--- src/rtl/dpram_fifo_ctl.sv ---
// dpram_fifo_ctl
// Single-clock, non-FWFT FIFO controller that acts as the initiator for an
// external dual-port block RAM (dpram_xlx). Port A of the RAM is the write
// port and port B is the read port. Read data comes straight from the RAM
// output register, so a pop shows up on rd_data one cycle after it is accepted.
// DEPTH need not be a power of two: both pointers wrap at DEPTH-1.
//
// Optional build macro: DPRAM_FIFO_ERR_FLAGS_EN
//   When defined, adds sticky overflow/underflow outputs. They are cleared
//   only by rst.

module dpram_fifo_ctl #(
    parameter int ADDRWIDTH = 4,
    parameter int DATAWIDTH = 8,
    parameter int DEPTH     = 16
) (
    input  logic                 clk,
    input  logic                 rst,

    // push side
    input  logic                 wr_en,
    input  logic [DATAWIDTH-1:0] wr_data,
    output logic                 full,

    // pop side
    input  logic                 rd_en,
    output logic [DATAWIDTH-1:0] rd_data,
    output logic                 rd_valid,
    output logic                 empty,
    output logic [ADDRWIDTH:0]   count,

    // RAM port A (write)
    output logic                 ram_ena,
    output logic                 ram_wea,
    output logic [ADDRWIDTH-1:0] ram_addra,
    output logic [DATAWIDTH-1:0] ram_dina,

    // RAM port B (read)
    output logic                 ram_enb,
    output logic                 ram_web,
    output logic [ADDRWIDTH-1:0] ram_addrb,
    output logic [DATAWIDTH-1:0] ram_dinb,
    input  logic [DATAWIDTH-1:0] ram_doutb
`ifdef DPRAM_FIFO_ERR_FLAGS_EN
    ,
    output logic                 overflow,
    output logic                 underflow
`endif
);

    localparam logic [ADDRWIDTH-1:0] PTR_LAST = ADDRWIDTH'(DEPTH - 1);
    localparam logic [ADDRWIDTH-1:0] PTR_ONE  = ADDRWIDTH'(1);
    localparam logic [ADDRWIDTH:0]   CNT_FULL = (ADDRWIDTH + 1)'(DEPTH);
    localparam logic [ADDRWIDTH:0]   CNT_ONE  = (ADDRWIDTH + 1)'(1);

    logic [ADDRWIDTH-1:0] r_wr_ptr;
    logic [ADDRWIDTH-1:0] r_rd_ptr;
    logic [ADDRWIDTH:0]   r_count;
    logic                 r_full;
    logic                 r_empty;
    logic                 r_rd_valid;

    logic                 w_push;
    logic                 w_pop;
    logic [ADDRWIDTH-1:0] w_wr_ptr_next;
    logic [ADDRWIDTH-1:0] w_rd_ptr_next;
    logic [ADDRWIDTH:0]   w_count_next;

    // Accept decisions use the registered flags. Gating with rst keeps both
    // RAM enables low while reset is asserted and stops a pop from being
    // launched in a reset cycle.
    assign w_push = wr_en & ~r_full  & ~rst;
    assign w_pop  = rd_en & ~r_empty & ~rst;

    // Compute the next pointers, wrapping at DEPTH-1 rather than at 2**ADDRWIDTH.
    always_comb begin
        w_wr_ptr_next = (r_wr_ptr == PTR_LAST) ? '0 : r_wr_ptr + PTR_ONE;
        w_rd_ptr_next = (r_rd_ptr == PTR_LAST) ? '0 : r_rd_ptr + PTR_ONE;
    end

    // Compute the next occupancy. A simultaneous push and pop cancel out.
    always_comb begin
        w_count_next = r_count;
        if (w_push && !w_pop) begin
            w_count_next = r_count + CNT_ONE;
        end else if (w_pop && !w_push) begin
            w_count_next = r_count - CNT_ONE;
        end
    end

    // Update pointers, count, flags and read-valid on each clock edge.
    // The flags are derived from the next count so that they change on the same edge as count.
    always_ff @(posedge clk) begin
        if (rst) begin
            r_wr_ptr   <= '0;
            r_rd_ptr   <= '0;
            r_count    <= '0;
            r_full     <= 1'b0;
            r_empty    <= 1'b1;
            r_rd_valid <= 1'b0;
        end else begin
            if (w_push) begin
                r_wr_ptr <= w_wr_ptr_next;
            end
            if (w_pop) begin
                r_rd_ptr <= w_rd_ptr_next;
            end
            r_count    <= w_count_next;
            r_full     <= (w_count_next == CNT_FULL);
            r_empty    <= (w_count_next == '0);
            r_rd_valid <= w_pop;
        end
    end

`ifdef DPRAM_FIFO_ERR_FLAGS_EN
    logic r_overflow;
    logic r_underflow;

    // Latch any request that hits a blocked side. The flag stays set until rst.
    always_ff @(posedge clk) begin
        if (rst) begin
            r_overflow  <= 1'b0;
            r_underflow <= 1'b0;
        end else begin
            r_overflow  <= r_overflow  | (wr_en & r_full);
            r_underflow <= r_underflow | (rd_en & r_empty);
        end
    end

    assign overflow  = r_overflow;
    assign underflow = r_underflow;
`endif

    // Status outputs
    assign full     = r_full;
    assign empty    = r_empty;
    assign count    = r_count;
    assign rd_valid = r_rd_valid;
    assign rd_data  = ram_doutb;

    // RAM drive. Pops are blocked when empty and pushes are blocked when full,
    // so both ports never address the same location in the same cycle.
    assign ram_ena   = w_push;
    assign ram_wea   = w_push;
    assign ram_addra = r_wr_ptr;
    assign ram_dina  = wr_data;
    assign ram_enb   = w_pop;
    assign ram_web   = 1'b0;
    assign ram_addrb = r_rd_ptr;
    assign ram_dinb  = '0;

endmodule

--- config.mk ---
export PLATFORM = asap7
export DESIGN_NAME = dpram_fifo_ctl
export DESIGN_NICKNAME = d
export VERILOG_FILES = /design/src/rtl/dpram_fifo_ctl.sv
export SDC_FILE = /design/constraint.sdc
export NUM_CORES = 1
export LEC_CHECK = 0
export BUFFER_PORTS_ARGS = -buffer_cell BUFx4_ASAP7_75t_R
export CORE_AREA = 1 1 6.5 6.7
export CORNER = TC
export DETAILED_ROUTE_END_ITERATION = 12
export DIE_AREA = 0 0 7.5 7.7
export MAX_ROUTING_LAYER = M5
export PLACE_DENSITY = 0.81
export SLEW_MARGIN = 0
export SYNTH_ARGS = -nofsm -noshare
export SYNTH_HDL_FRONTEND = slang
export SYNTH_SLANG_ARGS = --single-unit
--- constraint.sdc ---
# times in ps, capacitances in fF
create_clock -name clk -period 460 [get_ports clk]
set_input_delay 46 -clock clk [delete_from_list [all_inputs] [get_ports clk]]
set_output_delay 46 -clock clk [all_outputs]
set_load 2 [all_outputs]
--- asap7_excerpts/config.mk ---
# From asap7/config.mk (excerpt)
# A value set with ?= is a default, which the design's own settings replace.
export DONT_USE_CELLS          = *x1p*_ASAP7* *xp*_ASAP7*
export DONT_USE_CELLS          += SDF* ICG*
export MIN_ROUTING_LAYER       ?= M2
export MIN_CLK_ROUTING_LAYER   ?= M4
export MAX_ROUTING_LAYER       ?= M7
--- asap7_excerpts/tech.lef ---
# From asap7/lef/asap7_tech_1x_201209.lef (excerpt)
LAYER M1
  TYPE ROUTING ;
  DIRECTION VERTICAL ;
  PITCH 0.036 ;
  WIDTH 0.018 ;
END M1
LAYER M2
  TYPE ROUTING ;
  DIRECTION HORIZONTAL ;
  WIDTH 0.018 ;
  PITCH 0.045 0.036 ;
END M2
LAYER M3
  TYPE ROUTING ;
  DIRECTION VERTICAL ;
  PITCH 0.036 ;
  WIDTH 0.018 ;
END M3
LAYER M4
  TYPE ROUTING ;
  DIRECTION HORIZONTAL ;
  PITCH 0.048 ;
  WIDTH 0.024 ;
END M4
LAYER M5
  TYPE ROUTING ;
  DIRECTION VERTICAL ;
  PITCH 0.048 ;
  WIDTH 0.024 ;
END M5
LAYER M6
  TYPE ROUTING ;
  DIRECTION HORIZONTAL ;
  PITCH 0.064 ;
  WIDTH 0.032 ;
END M6
LAYER M7
  TYPE ROUTING ;
  DIRECTION VERTICAL ;
  PITCH 0.064 ;
  WIDTH 0.032 ;
  TYPE ROUTING ;
  DIRECTION VERTICAL ;
END M7
# From asap7/lef/asap7sc7p5t_28_R_1x_220121a.lef (excerpt)
SITE asap7sc7p5t
  CLASS CORE ;
  SIZE 0.054 BY 0.270 ;
END asap7sc7p5t
--- asap7_excerpts/setRC.tcl ---
# From asap7/setRC.tcl (excerpt)
# Resistance in kohm and capacitance in fF, per um of wire. Final timing uses extracted values instead.
set_layer_rc -layer M2 -resistance 4.62311E-02 -capacitance 1.84542E-01
set_layer_rc -layer M3 -resistance 3.63251E-02 -capacitance 1.53955E-01
set_layer_rc -layer M4 -resistance 2.03083E-02 -capacitance 1.89434E-01
set_layer_rc -layer M5 -resistance 1.93005E-02 -capacitance 1.71593E-01
set_layer_rc -layer M6 -resistance 1.18619E-02 -capacitance 1.76146E-01
set_layer_rc -layer M7 -resistance 1.25311E-02 -capacitance 1.47030E-01
set_wire_rc -signal -resistance 3.23151E-02 -capacitance 1.73323E-01
set_wire_rc -clock -resistance 5.13971E-02 -capacitance 1.44549E-01
--- asap7_excerpts/cells.lib ---
/* Excerpt of the cell library that the flow read, with its values unchanged. It holds, for a
   selection of cell families, the type with the most instances after synthesis of run 1. Some cells
   of the worst setup path after synthesis of run 1 are included. Delay tables are given for some
   arcs of that path, cut to the rows and columns near its slews and loads. Where several tables fit
   an arc's edges, the slowest sets its delay; tables that set no delay on this path are left out.
   All files have the units and conditions of the first. Other cells, attributes and tables are
   omitted. */
/* asap7/lib/NLDM/asap7sc7p5t_INVBUF_RVT_TT_nldm_220122.lib.gz */
library (asap7sc7p5t_INVBUF_RVT_TT_nldm_211120) {
  delay_model : table_lookup;
  capacitive_load_unit (1,ff);
  leakage_power_unit : "1pW";
  time_unit : "1ps";
  voltage_unit : "1V";
  input_threshold_pct_fall : 50;
  input_threshold_pct_rise : 50;
  nom_temperature : 25;
  nom_voltage : 0.7;
  output_threshold_pct_fall : 50;
  output_threshold_pct_rise : 50;
  slew_lower_threshold_pct_fall : 10;
  slew_lower_threshold_pct_rise : 10;
  slew_upper_threshold_pct_fall : 90;
  slew_upper_threshold_pct_rise : 90;
  operating_conditions (PVT_0P7V_25C) {
    process : 1;
    temperature : 25;
    voltage : 0.7;
  }
  cell (BUFx2_ASAP7_75t_R) {
    area : 0.0729;
    leakage_power () {
      value : 136.426;
    }
    pin (Y) {
      direction : output;
      function : "A";
    }
    pin (A) {
      direction : input;
      capacitance : 0.534279;
    }
  }
  cell (INVx1_ASAP7_75t_R) {
    area : 0.04374;
    leakage_power () {
      value : 51.1588;
    }
    pin (Y) {
      direction : output;
      function : "!A";
    }
    pin (A) {
      direction : input;
      capacitance : 0.619928;
    }
  }
}
/* asap7/lib/NLDM/asap7sc7p5t_OA_RVT_TT_nldm_211120.lib.gz */
library (asap7sc7p5t_OA_RVT_TT_nldm_211120) {
  lu_table_template (delay_template_7x7_x1) {
    variable_1 : input_net_transition;
    variable_2 : total_output_net_capacitance;
  }
  cell (OAI22x1_ASAP7_75t_R) {
    area : 0.1458;
    pin (Y) {
      direction : output;
      function : "(!A1 * !A2) + (!B1 * !B2)";
      timing () {
        related_pin : "B1";
        timing_sense : negative_unate;
        timing_type : combinational;
        when : "(A1 * A2 * !B2)";
        cell_rise (delay_template_7x7_x1) {
          index_1 ("10, 20, 40, 80");
          index_2 ("1.44, 2.88");
          values ( \
            "16.3431, 21.9972", \
            "18.9829, 24.6691", \
            "23.5159, 29.8229", \
            "30.104, 37.6969" \
          );
        }
      }
    }
    pin (A1) {
      direction : input;
      capacitance : 1.07027;
    }
    pin (A2) {
      direction : input;
      capacitance : 1.2082;
    }
    pin (B1) {
      direction : input;
      capacitance : 0.978748;
    }
    pin (B2) {
      direction : input;
      capacitance : 1.12179;
    }
  }
}
/* asap7/lib/NLDM/asap7sc7p5t_SEQ_RVT_TT_nldm_220123.lib */
library (asap7sc7p5t_SEQ_RVT_TT_nldm_220123) {
  cell (DFFHQNx1_ASAP7_75t_R) {
    area : 0.2916;
    leakage_power () {
      value : 229.737;
    }
    pin (QN) {
      direction : output;
      function : "IQN";
    }
    pin (CLK) {
      direction : input;
      capacitance : 0.474736;
    }
    pin (D) {
      direction : input;
      capacitance : 0.558822;
    }
    ff (IQN,IQNN) {
      clocked_on : "CLK";
      next_state : "!D";
    }
  }
}
/* asap7/lib/NLDM/asap7sc7p5t_SIMPLE_RVT_TT_nldm_211120.lib.gz */
library (asap7sc7p5t_SIMPLE_RVT_TT_nldm_211120) {
  lu_table_template (delay_template_7x7_x1) {
    variable_1 : input_net_transition;
    variable_2 : total_output_net_capacitance;
  }
  cell (AND4x2_ASAP7_75t_R) {
    area : 0.11664;
    pin (Y) {
      direction : output;
      function : "(A * B * C * D)";
      timing () {
        related_pin : "C";
        timing_sense : positive_unate;
        timing_type : combinational;
        cell_rise (delay_template_7x7_x1) {
          index_1 ("20, 40");
          index_2 ("1.44, 2.88, 5.76");
          values ( \
            "38.2882, 43.0265, 50.7215", \
            "41.8059, 46.535, 54.1687" \
          );
        }
      }
    }
    pin (A) {
      direction : input;
      capacitance : 0.594102;
    }
    pin (B) {
      direction : input;
      capacitance : 0.551155;
    }
    pin (C) {
      direction : input;
      capacitance : 0.548683;
    }
    pin (D) {
      direction : input;
      capacitance : 0.565816;
    }
  }
  cell (OR2x2_ASAP7_75t_R) {
    area : 0.08748;
    pin (Y) {
      direction : output;
      function : "(A) + (B)";
      timing () {
        related_pin : "A";
        timing_sense : positive_unate;
        timing_type : combinational;
        cell_fall (delay_template_7x7_x1) {
          index_1 ("40, 80");
          index_2 ("1.44, 2.88");
          values ( \
            "31.9169, 35.3714", \
            "38.7276, 42.3863" \
          );
        }
      }
    }
    pin (A) {
      direction : input;
      capacitance : 0.506717;
    }
    pin (B) {
      direction : input;
      capacitance : 0.520764;
    }
  }
  cell (XNOR2x1_ASAP7_75t_R) {
    area : 0.17496;
    pin (Y) {
      direction : output;
      function : "(A * B) + (!A * !B)";
      timing () {
        related_pin : "B";
        timing_sense : positive_unate;
        timing_type : combinational;
        when : "A";
        cell_rise (delay_template_7x7_x1) {
          index_1 ("20, 40");
          index_2 ("0.72, 1.44");
          values ( \
            "22.8288, 24.8575", \
            "26.5616, 28.6793" \
          );
        }
      }
    }
    pin (A) {
      direction : input;
      capacitance : 1.51956;
    }
    pin (B) {
      direction : input;
      capacitance : 1.51635;
    }
  }
  cell (XNOR2x2_ASAP7_75t_R) {
    area : 0.16038;
    leakage_power () {
      value : 236.537;
    }
    pin (Y) {
      direction : output;
      function : "(A * B) + (!A * !B)";
    }
    pin (A) {
      direction : input;
      capacitance : 0.972655;
    }
    pin (B) {
      direction : input;
      capacitance : 0.940348;
    }
  }
}
# Use of the excerpt's cells after synthesis of run 1
# cell_type n total_area_um2
set synth_cell_usage {}
lappend synth_cell_usage {BUFx2 27 1.968}
lappend synth_cell_usage {DFFHQNx1 16 4.666}
lappend synth_cell_usage {INVx1 16 0.700}
lappend synth_cell_usage {XNOR2x2 11 1.764}
lappend synth_cell_usage {OR2x2 2 0.175}
lappend synth_cell_usage {XNOR2x1 1 0.175}
lappend synth_cell_usage {OAI22x1 1 0.146}
lappend synth_cell_usage {AND4x2 1 0.117}
lappend synth_cell_usage {{other types (16)} 45 4.257}
lappend synth_cell_usage {total 120 13.968}

# Worst setup path after synthesis of run 1, arc by arc
# OpenSTA, ideal clock, no wires.
dict set report synth_launch {
  path_type {register -> register}
  launch_clock_arrival_ps 0.0
}
# cell_type arc edges input_slew_ps output_load_fF cell_delay_ps t_out_ps
set synth_arcs {}
lappend synth_arcs {DFFHQNx1 {CLK -> QN} {rise -> fall} 0.0 4.18 62.8 62.8}
lappend synth_arcs {OR2x2 {A -> Y} {fall -> fall} 43.2 0.57 30.4 93.2}
lappend synth_arcs {OR4x1 {D -> Y} {fall -> fall} 9.2 2.56 46.7 139.9}
lappend synth_arcs {OAI22x1 {B1 -> Y} {fall -> rise} 26.6 2.45 24.6 164.5}
lappend synth_arcs {XNOR2x1 {B -> Y} {rise -> rise} 39.9 1.07 27.6 192.1}
lappend synth_arcs {AND4x2 {C -> Y} {rise -> rise} 22.1 0.56 35.8 227.8}
dict set report synth_capture {
  t_arrival_ps 227.8
  required_time_ps 439.5
  path_slack_ps 211.7
}

==> results of run 1 <==
routing by layer:
layer	GRT usage	vias to the layer above	share of wire	wire length, µm
M5	0.0274	0	0.086	19
M2	0.110	444	0.40	89
M1	-	348	-	-
M3	0.0798	54	0.38	85
M7	-	-	0	0
M4	0.0318	47	0.12	26
M6	-	0	0	0
synthesized netlist by cell type, drive strengths merged:
cell / instances / area (µm²)
OA21: 3 / 0.306
NOR2: 5 / 0.437
AND3: 5 / 0.437
AO31: 1 / 0.233
INV: 17 / 0.758
XNOR2: 12 / 1.94
OAI22: 1 / 0.146
AND2: 11 / 1.02
BUF: 28 / 2.06
AND4: 1 / 0.117
DFFHQN: 16 / 4.67
OR3: 4 / 0.350
AOI21: 1 / 0.117
OAI21: 1 / 0.117
OR5: 2 / 0.233
NAND2: 4 / 0.350
OR2: 2 / 0.175
AO21: 3 / 0.262
OR4: 2 / 0.204
TIELO: 1 / 0.0437
sequential cells by signal, indices dropped and copies added (netlist names):
register and flops:
count 5, ram_addra 4, ram_addrb 4, empty 1
full 1, rd_valid 1
power groups by stage:
stage          Combinational [mW]  Clock [mW]  Sequential (mW)
4_1_cts                    0.0261      0.0243           0.0476
3_5_place_dp               0.0260           0           0.0495
2_1_floorplan              0.0240           0           0.0492
6_report                   0.0260      0.0242           0.0476
5_1_grt                    0.0273      0.0258           0.0478
3_3_place_gp               0.0259           0           0.0494
layout make-up:
class | instances | area share
inverters | 17 | 0.0474
well taps | 40 | 0.0729
clock buffers | 4 | 0.0209
flip-flops and latches | 16 | 0.291
repair buffers | 22 | 0.140
multi-input cells | 58 | 0.403
tie cells | 9 | 0.0246
final timing paths:
check / start / to / slack [ps] / cells past startpoint
worst max register to register: count[2]$_SDFF_PP0_ / full$_SDFF_PP0_ / 198 / 5
worst min-delay path: rst / count[0]$_SDFF_PP0_ / 25 / 2
worst min register to register: ram_addrb[2]$_SDFFE_PP0P_ / ram_addrb[2]$_SDFFE_PP0P_ / 70 / 2
worst max-delay path: count[2]$_SDFF_PP0_ / full$_SDFF_PP0_ / 198 / 5
cell families (layout without fill, tap and decap cells):
family | Yosys count | count (layout) | synth area share
xor+xnor | 12 | 12 | 0.139
flops | 16 | 16 | 0.334
buf+inv | 45 | 43 | 0.201
other cells | 1 | 9 | 0.00313
simple gates | 36 | 36 | 0.238
compound gates | 10 | 10 | 0.0846
==> results by group, run 1 <==
Placed design
  • # placed instances: 162
  • DP Wirelength: 181 µm
  • Pre-CTS setup slack: 200 ps
  • Placed Area: 15.7 µm²
  • PortBufs: 22
  • GPL Wtd Cong: 0.548

Power and ir drop
  • Gate power share: 0.266
  • Seq pwr share: 0.487
  • Internal: 0.0698 mW
  • Worst vdd ir: 0.00299 V
  • Leak: 16.0 nW
  • Pwr/cell area: roughly 6100 nW/µm²
  • Sw Ratio: 0.287
  • Total Power: slightly below 0.1 mW
  • Clk pwr share: 0.248
  • Switch Pwr: 0.0280 mW

Hold path
  • Hold Crit Class: input port to flip-flop

Drt
  • Via/cell ratio: 5.38
  • Final wirelength: 222 µm
  • Routed WL per cell: 1.34 µm
  • Via count: 893
  • # DRC: 0
  • Initial DRC count: 4
  • Antenna viol nets, final: 0
  • DR pass1 iterations: 2

CTS
  • Setup Buffers After CTS: 0
  • Max Root-Sink Buffers: 2
  • Worst-path clk slew: 30 ps
  • Post-CTS Resized: 0
  • Root Driver: BUFx2
  • Hold_buf cts: 0
  • H-tree levels: 1
  • Worst-skew pair later-pin latency: 44 ps
  • Num CTS Buffers: 3
  • CTS tree: built
  • Sink Count: 16

Floorplanning
  • Num rows: 20
  • Die X: ~7.5 µm
  • Die area: a little under 60 µm²
  • Core area: 29.5 µm²
  • Die H: 7.70 µm
  • I/O pins: 64
  • Initial Util: 0.474

Layout
  • Fillers: 160
  • P&R area growth vs syn: 14.6%
  • Most frequent cells in the layout: 22 x BUFx4, 16 x INVx1, 16 x DFFHQNx1, 11 x XNOR2x2, 10 x AND2x2
  • Share of layout cells above drive strength 1: 0.444
  • Footprint of the multi-input gates: ~6.4 µm²
  • Commonest non-fill, non-tap cell in the layout: BUFx4
  • Layout net count: 147
  • Final Cell Area: 16.0 µm²
  • Fin cells: 166
  • Util after Layout: 0.544
  • Seq. cell area: around 4.7 µm²
  • N_diodes: 0

Timing
  • Fmax: 3.81 GHz
  • Fin. Hold Viols: 0
  • Final Worst Setup Slack: 198 ps
  • Max_slew headroom: 0.702
  • Final setup TNS: 0 ps
  • Hold WS: 24.7 ps
  • # setup viols final: 0
  • Pins Over Slew Limit: 0
  • Worst clock skew: 3.36 ps
  • Worst-margin pin slew: 95.5 ps
  • Tmin final: 262 ps
  • Final worst path period share: 0.570
  • Unrepaired setup endpoints after global routing: false

Setup path
  • CP arrival: 295 ps
  • WP data required: a little under 500 ps
  • Critical path class: flip-flop to flip-flop
  • CP Capture Type: flip-flop
  • Slowest stage delay, CP: between 70 and 80 ps
  • Critical Path Start Type: flip-flop
  • Worst-path fanout max: 5
  • Top delay family on crit path: simple AND/OR/NAND/NOR gates
  • Slowest-stage cell, CP: DFFHQNx1
  • Worst Path Buf+Inv: 0
  • Crit-path cells: OR2x2 > OR4x1 > OAI22x1 > XNOR2x1 > AND4x2

Yosys
  • Synth Warn #: 1
  • Synthesized area: between 10 and 15 µm²
  • Netlist cell types: 24
  • Register area share after synthesis: 0.334
  • Flops & latches, synth: 16
  • Mapped Cells: 120
  • Syn Area/Cell: 0.116 µm²

Global routing
  • First-pass GRT wire length: around 370 µm
  • Total GRT Usage: 0.0649
  • GRT overflow: 0
  • Largest net degree at the start of global routing: 16
  • Number of global-route vias before repair: 848

Status
  • Outcome: finished, final reports clean

Run
  • Max-Cap Viols: 0
Power figures use the tool's default switching activity.
==> run 2: changes to the inputs <==
--- a/config.mk
+++ b/config.mk
@@ -5,13 +5,14 @@
 export SDC_FILE = /design/constraint.sdc
 export NUM_CORES = 1
 export LEC_CHECK = 0
+export ABC_AREA = 1
 export BUFFER_PORTS_ARGS = -buffer_cell BUFx4_ASAP7_75t_R
-export CORE_AREA = 1 1 6.5 6.7
+export CORE_AREA = 1 1 7.3 7.5
 export CORNER = TC
 export DETAILED_ROUTE_END_ITERATION = 12
-export DIE_AREA = 0 0 7.5 7.7
+export DIE_AREA = 0 0 8.3 8.5
 export MAX_ROUTING_LAYER = M5
-export PLACE_DENSITY = 0.81
+export PLACE_DENSITY = 0.73
 export SLEW_MARGIN = 0
 export SYNTH_ARGS = -nofsm -noshare
 export SYNTH_HDL_FRONTEND = slang
==> constraint.sdc (replaced) <==
# times in ps, capacitances in fF
create_clock -name clk -period 225 [get_ports clk]
set_input_delay 22.5 -clock clk [delete_from_list [all_inputs] [get_ports clk]]
set_output_delay 22.5 -clock clk [all_outputs]
set_load 2 [all_outputs]
==> results by group, run 2 <==
Global routing
  • Total GRT Usage: 0.0726 (+0.00770)
  • First-pass GRT wire length: 488 µm (+32%)
  • Number of global-route vias before repair: 1166 (+38%)
  • GRT overflow: 0 (unchanged)
  • Largest net degree at the start of global routing: 10 (-6)

Layout
  • Most frequent cells in the layout: 20 x BUFx3, 19 x BUFx4, 18 x INVx1, 16 x DFFHQNx1, 12 x NAND2x1
  • N_diodes: 0 (unchanged)
  • Largest register FFs: 5 (unchanged)
  • Util after Layout: 0.540 (-0.00308)
  • Share of layout cells above drive strength 1: 0.441 (-0.00327)
  • Commonest non-fill, non-tap cell in the layout: BUFx3
  • P&R area growth vs syn: 30.3%
  • Layout net count: 191 (+30%)

Timing
  • Worst clock skew: 3.86 ps (+0.499 ps)
  • Fmax: 4.09 GHz (+7.1%)
  • Unrepaired setup endpoints after global routing: true
  • Final worst path period share: 1.09 (+0.518)
  • Hold WS: 2.71 ps (-22.0 ps)
  • # setup viols final: 7 (+7)
  • Tmin final: 245 ps (-17.5 ps)
  • Max_slew headroom: 0.858 (+0.157)
  • Fin. Hold Viols: 0 (unchanged)
  • Worst-margin pin slew: 45.4 ps (-50.1 ps)
  • Final setup TNS: -51.2 ps (-51.2 ps)
  • Pins Over Slew Limit: 0 (unchanged)
  • Final Worst Setup Slack: -19.7 ps (-218 ps)

Run
  • Max-Cap Viols: 0 (unchanged)

Setup path
  • Worst-path fanout max: 6 (+1)
  • Critical Path Start Type: flip-flop
  • Critical path class: flip-flop to flip-flop
  • CP Capture Type: flip-flop
  • WP data required: 259 ps (-234 ps)
  • CP arrival: 278 ps (-16 ps)

CTS
  • Sink Count: 16 (unchanged)
  • Num CTS Buffers: 3 (unchanged)
  • Worst-skew pair later-pin latency: 45 ps (about the same)
  • Root Driver: BUFx2
  • CTS tree: built
  • Worst-path clk slew: 32 ps (+2 ps)
  • Max Root-Sink Buffers: 2 (unchanged)
  • H-tree levels: 1 (unchanged)
  • Hold_buf cts: 0 (unchanged)

Drt
  • Via/cell ratio: 5.24 (-2.7%)
  • Via count: 1131 (+27%)
  • DR pass1 iterations: 2 (unchanged)
  • # DRC: 0 (unchanged)
  • Initial DRC count: 13 (+9)
  • Routed WL per cell: 1.37 µm (+2.5%)
  • Final wirelength: 296 µm (+33%)
  • Antenna viol nets, final: 0 (unchanged)

Yosys
  • Synth Warn #: 1 (unchanged)
  • Synthesized area: 16.1 µm² (+16%)
  • Mapped Cells: 142 (+18%)
  • Flops & latches, synth: 16 (unchanged)
  • Top-count cell post-synth: BUFx2
  • Netlist cell types: 20 (-17%)
  • Commonest cells post-synth: 28 x BUFx2, 19 x INVx1, 16 x DFFHQNx1
  • Register area share after synthesis: 0.289 (-0.0450)
  • Post-synth ARST share: 0 (unchanged)
  • Top cells by area, synth: DFFHQNx1 29%, BUFx2 13%, NAND3x1 7.9%, NAND2x1 7.6%, NOR2x1 6.0%
  • Area share of the largest cell type after synthesis: 0.289 (-0.0450)
  • Syn Area/Cell: 0.114 µm² (-2.4%)
  • Biggest area consumer among synthesized cells: DFFHQNx1
  • Top FF cell, synth: DFFHQNx1

Floorplanning
  • I/O pins: 64 (unchanged)
  • Die H: 8.50 µm (+10%)
  • Num rows: 23 (+15%)
  • Die area: 70.6 µm² (+22%)
  • Die X: 8.30 µm (+11%)
  • Core area: 38.9 µm² (+32%)
  • Initial Util: 0.415 (-0.0593)

Placed design
  • GPL Wtd Cong: 0.528 (-3.7%)
  • Pre-CTS setup slack: -24.2 ps (-224 ps)
  • PortBufs: 22 (unchanged)
  • DP Wirelength: 255 µm (+41%)

Power and ir drop
  • Worst vdd ir: 0.00301 V (+0.57%)
  • Leak: 20.7 nW (+29%)
  • Pwr/cell area: 10900 nW/µm² (+78%)
  • Total Power: 0.229 mW (+130%)

Hold path
  • Hold Crit Class: input port to flip-flop

Status
  • Outcome: complete, but fails checks
  • Violated checks: setup timing
## run 2: worst paths after layout
check | end | slack [ps] | from | depth (start not counted)
setup / recovery | empty$_SDFF_PP1_ | -20 | empty$_SDFF_PP1_ | 9
hold / removal | count[4]$_SDFF_PP0_ | 3 | rst | 2
setup reg to reg | empty$_SDFF_PP1_ | -20 | empty$_SDFF_PP1_ | 9
hold reg to reg | ram_addra[2]$_SDFFE_PP0P_ | 69 | ram_addra[2]$_SDFFE_PP0P_ | 2
## run 2: worst max-delay path: stages (launching register included)
cell and delay [ps]:
DFFHQNx1 66, NAND2x2 20, NOR2x2 27, NAND2x1 28, NOR2x1 16, OAI21x1 15
NAND2x1 13, NOR2x1 13, NAND2x1 18, AOI21x1 17
## run 2: report_power, final
group	internal [mW]	switching (mW)	total [mW]
combinational	0.0388	0.0439	0.0828
clock	0.0219	0.0290	0.0509
sequential	0.0914	0.00421	0.0957
## run 2: metal layers
layer,wire [µm],part of all wire,up-vias,global-route usage
M7,0,0,-,-
M6,0,0,0,-
M5,23,0.078,0,0.0186
M4,26,0.088,54,0.0310
M3,139,0.47,54,0.115
M2,106,0.36,569,0.107
M1,-,-,454,-
## run 2: area by class of cell
type | count | area, µm²
multi-input cells | 75 | 8.78
repair buffers | 45 | 4.53
inverters | 21 | 0.977
fillers | 213 | 17.9
clock buffers | 4 | 0.335
well taps | 46 | 1.34
flip-flops and latches | 16 | 4.67
tie cells | 9 | 0.394
## run 2: kinds of logic after synthesis
family                    synth area share
AOI/OAI and AO/OA                    0.125
xor gates and xnor gates            0.0397
buffers and inverters                0.195
DFF                                  0.289
other                              0.00271
and+or+nand+nor                      0.349
## run 2: metrics by stage
step / area (µm²) / cells
finish: 21.0 / 216
global route: 21.0 / 216
CTS: 20.9 / 216
detailed placement: 19.8 / 210
global placement: 19.8 / 210
floorplan: 16.5 / 150
## run 2: what timing repair did
item                       CTS  global route
setup endpoints to repair   10            14
gates cloned                 0             0
pin swaps                    4             7
setup buffers                2             0
resized for setup           10             3
==> run 3: changes to the inputs <==
--- a/config.mk
+++ b/config.mk
@@ -6,7 +6,7 @@
 export NUM_CORES = 1
 export LEC_CHECK = 0
 export ABC_AREA = 1
-export BUFFER_PORTS_ARGS = -buffer_cell BUFx4_ASAP7_75t_R
+export BUFFER_PORTS_ARGS = -buffer_cell BUFx2_ASAP7_75t_R
 export CORE_AREA = 1 1 7.3 7.5
 export CORNER = TC
 export DETAILED_ROUTE_END_ITERATION = 12
==> results by group, run 3 (synthesized netlist as in run 2, its figures left out) <==
CTS
  • Root Driver: BUFx2
  • Hold_buf cts: 0 (unchanged)
  • H-tree levels: 1 (unchanged)
  • Worst-skew pair later-pin latency: 45 ps (about the same)
  • Sink Count: 16 (unchanged)
  • Max Root-Sink Buffers: 2 (unchanged)
  • CTS tree: built
  • Num CTS Buffers: 3 (unchanged)
  • Worst-path clk slew: 31 ps (about the same)

Run
  • Max-Cap Viols: 0 (unchanged)

Placed design
  • # placed instances: 211 (+0.48%)
  • PortBufs: 22 (unchanged)
  • GPL Wtd Cong: 0.527 (-0.13%)
  • Placed Area: 19.3 µm² (-2.8%)
  • DP Wirelength: 256 µm (+0.31%)

Timing
  • Worst clock skew: 3.86 ps (+0.00380 ps)
  • Final Worst Setup Slack: -16.1 ps (+3.60 ps)
  • Fin. Hold Viols: 0 (unchanged)
  • Tmin final: 241 ps (-3.60 ps)
  • Final worst path period share: 1.07 (-0.0160)
  • Unrepaired setup endpoints after global routing: true
  • Final setup TNS: -88.5 ps (-37.3 ps)
  • Max_slew headroom: 0.844 (-0.0143)
  • Fmax: 4.15 GHz (+1.5%)
  • Worst-margin pin slew: 50.0 ps (+4.58 ps)
  • Pins Over Slew Limit: 0 (unchanged)
  • # setup viols final: 7 (unchanged)

Layout
  • Share of layout cells above drive strength 1: 0.439 (-0.00258)
  • Fin cells: 217 (+0.46%)
  • Util after Layout: 0.527 (-0.0131)
  • N_diodes: 0 (unchanged)
  • P&R area growth vs syn: 27.1%
  • Largest register FFs: 5 (unchanged)
  • Commonest non-fill, non-tap cell in the layout: BUFx2
  • Most frequent cells in the layout: 22 x BUFx2, 19 x BUFx3, 18 x INVx1, 16 x DFFHQNx1, 12 x NAND2x1
  • Final Cell Area: 20.5 µm² (-2.4%)
  • Layout net count: 192 (+0.52%)

Global routing
  • Largest net degree at the start of global routing: 10 (unchanged)
  • GRT overflow: 0 (unchanged)
  • First-pass GRT wire length: 478 µm (-2.0%)
  • Total GRT Usage: 0.0723 (-0.000354)
  • Number of global-route vias before repair: 1126 (-3.4%)

Floorplanning
  • Die H: 8.50 µm (unchanged)
  • Die X: 8.30 µm (unchanged)
  • Num rows: 23 (unchanged)
  • Initial Util: 0.415 (unchanged)
  • Core area: 38.9 µm² (unchanged)
  • I/O pins: 64 (unchanged)
  • Die area: 70.6 µm² (unchanged)

Setup path
  • WP data required: 263 ps (+4 ps)
  • Worst-path fanout max: 6 (unchanged)
  • CP Capture Type: flip-flop
  • Critical Path Start Type: flip-flop
  • Slowest stage delay, CP: 66 ps (about the same)
  • Slowest-stage cell, CP: DFFHQNx1
  • CP arrival: 279 ps (about the same)
  • Crit-path cells: NAND2x2 > NOR2x2 > NAND3x1 > INVx2 > NOR2x1 > OAI21x1 > AOI21x1 > INVx3 > NOR2x2
  • Worst path most repeated cell: NOR2x2
  • Critical path class: flip-flop to flip-flop

Drt
  • Via count: 1118 (-1.1%)
  • Routed WL per cell: 1.37 µm (+0.21%)
  • Via/cell ratio: 5.15 (-1.6%)
  • Initial DRC count: 2 (-11)
  • Antenna viol nets, final: 0 (unchanged)
  • DR pass1 iterations: 2 (unchanged)
  • Final wirelength: 298 µm (+0.68%)
  • # DRC: 0 (unchanged)

Power and ir drop
  • Pwr/cell area: 11000 nW/µm² (+0.45%)
  • Worst vdd ir: 0.00271 V (-10%)
  • Leak: 19.3 nW (-6.6%)
  • Total Power: 0.225 mW (-2.0%)

Status
  • Violated checks: setup timing
  • Outcome: complete, but fails checks

Hold path
  • Hold Crit Class: input port to flip-flop
## run 3: changes by cell type in the layout (fill, tap and decap cells not counted), sizes merged
| cell | previous run | this run |
|---|---|---|
| BUF | 49 | 50 |
## run 3: worst paths after layout
path	startpoint	endpoint	slack, ps	cells past startpoint
worst min register to register	ram_addrb[0]$_SDFFE_PP0P_	ram_addrb[0]$_SDFFE_PP0P_	69	2
worst min-delay path	rst	rd_valid$_SDFF_PP0_	18	3
worst max register to register	empty$_SDFF_PP1_	full$_SDFF_PP0_	-16	9
worst max-delay path	empty$_SDFF_PP1_	full$_SDFF_PP0_	-16	9
## run 3: per-layer routing
layer	up-vias	track usage	wire length (µm)
M3	57	0.112	138
M2	551	0.105	108
M7	-	-	0
M6	0	-	0
M1	456	-	-
M5	0	0.0243	24
M4	54	0.0298	26
## run 3: power by group
part           internal, mW  switching (mW)
clock network        0.0219          0.0284
registers            0.0915         0.00425
logic                0.0359          0.0428
## run 3: repair_timing
item,CTS,global route
setup endpoints to repair,10,10
gates resized for setup,13,4
setup buffers,1,1
pin swaps,4,5
## run 3: metrics by stage
stage,worst slack (ps),hold WS (ps)
finish,-16.1,17.6
global route,-25.5,15.1
CTS,-17.5,16.5
detailed placement,-22.1,45.0
global placement,-20.4,45.0
floorplan,-43.0,39.8
## run 3: cell type report
type                            count  area, µm²
Fill cell                         197       18.4
Multi-Input combinational cell     75       8.59
Sequential cell                    16       4.67
Timing Repair Buffer               46       4.21
Tap cell                           46       1.34
Inverter                           21      0.977
Tie cell                            9      0.394
Clock buffer                        4      0.335
## run 3: critical path: cells and delay by family (launching register included)
kind | cells | cell delay (ps)
compound gates | 2 | 36
buf+inv | 2 | 28
simple gates | 5 | 100
flops | 1 | 66
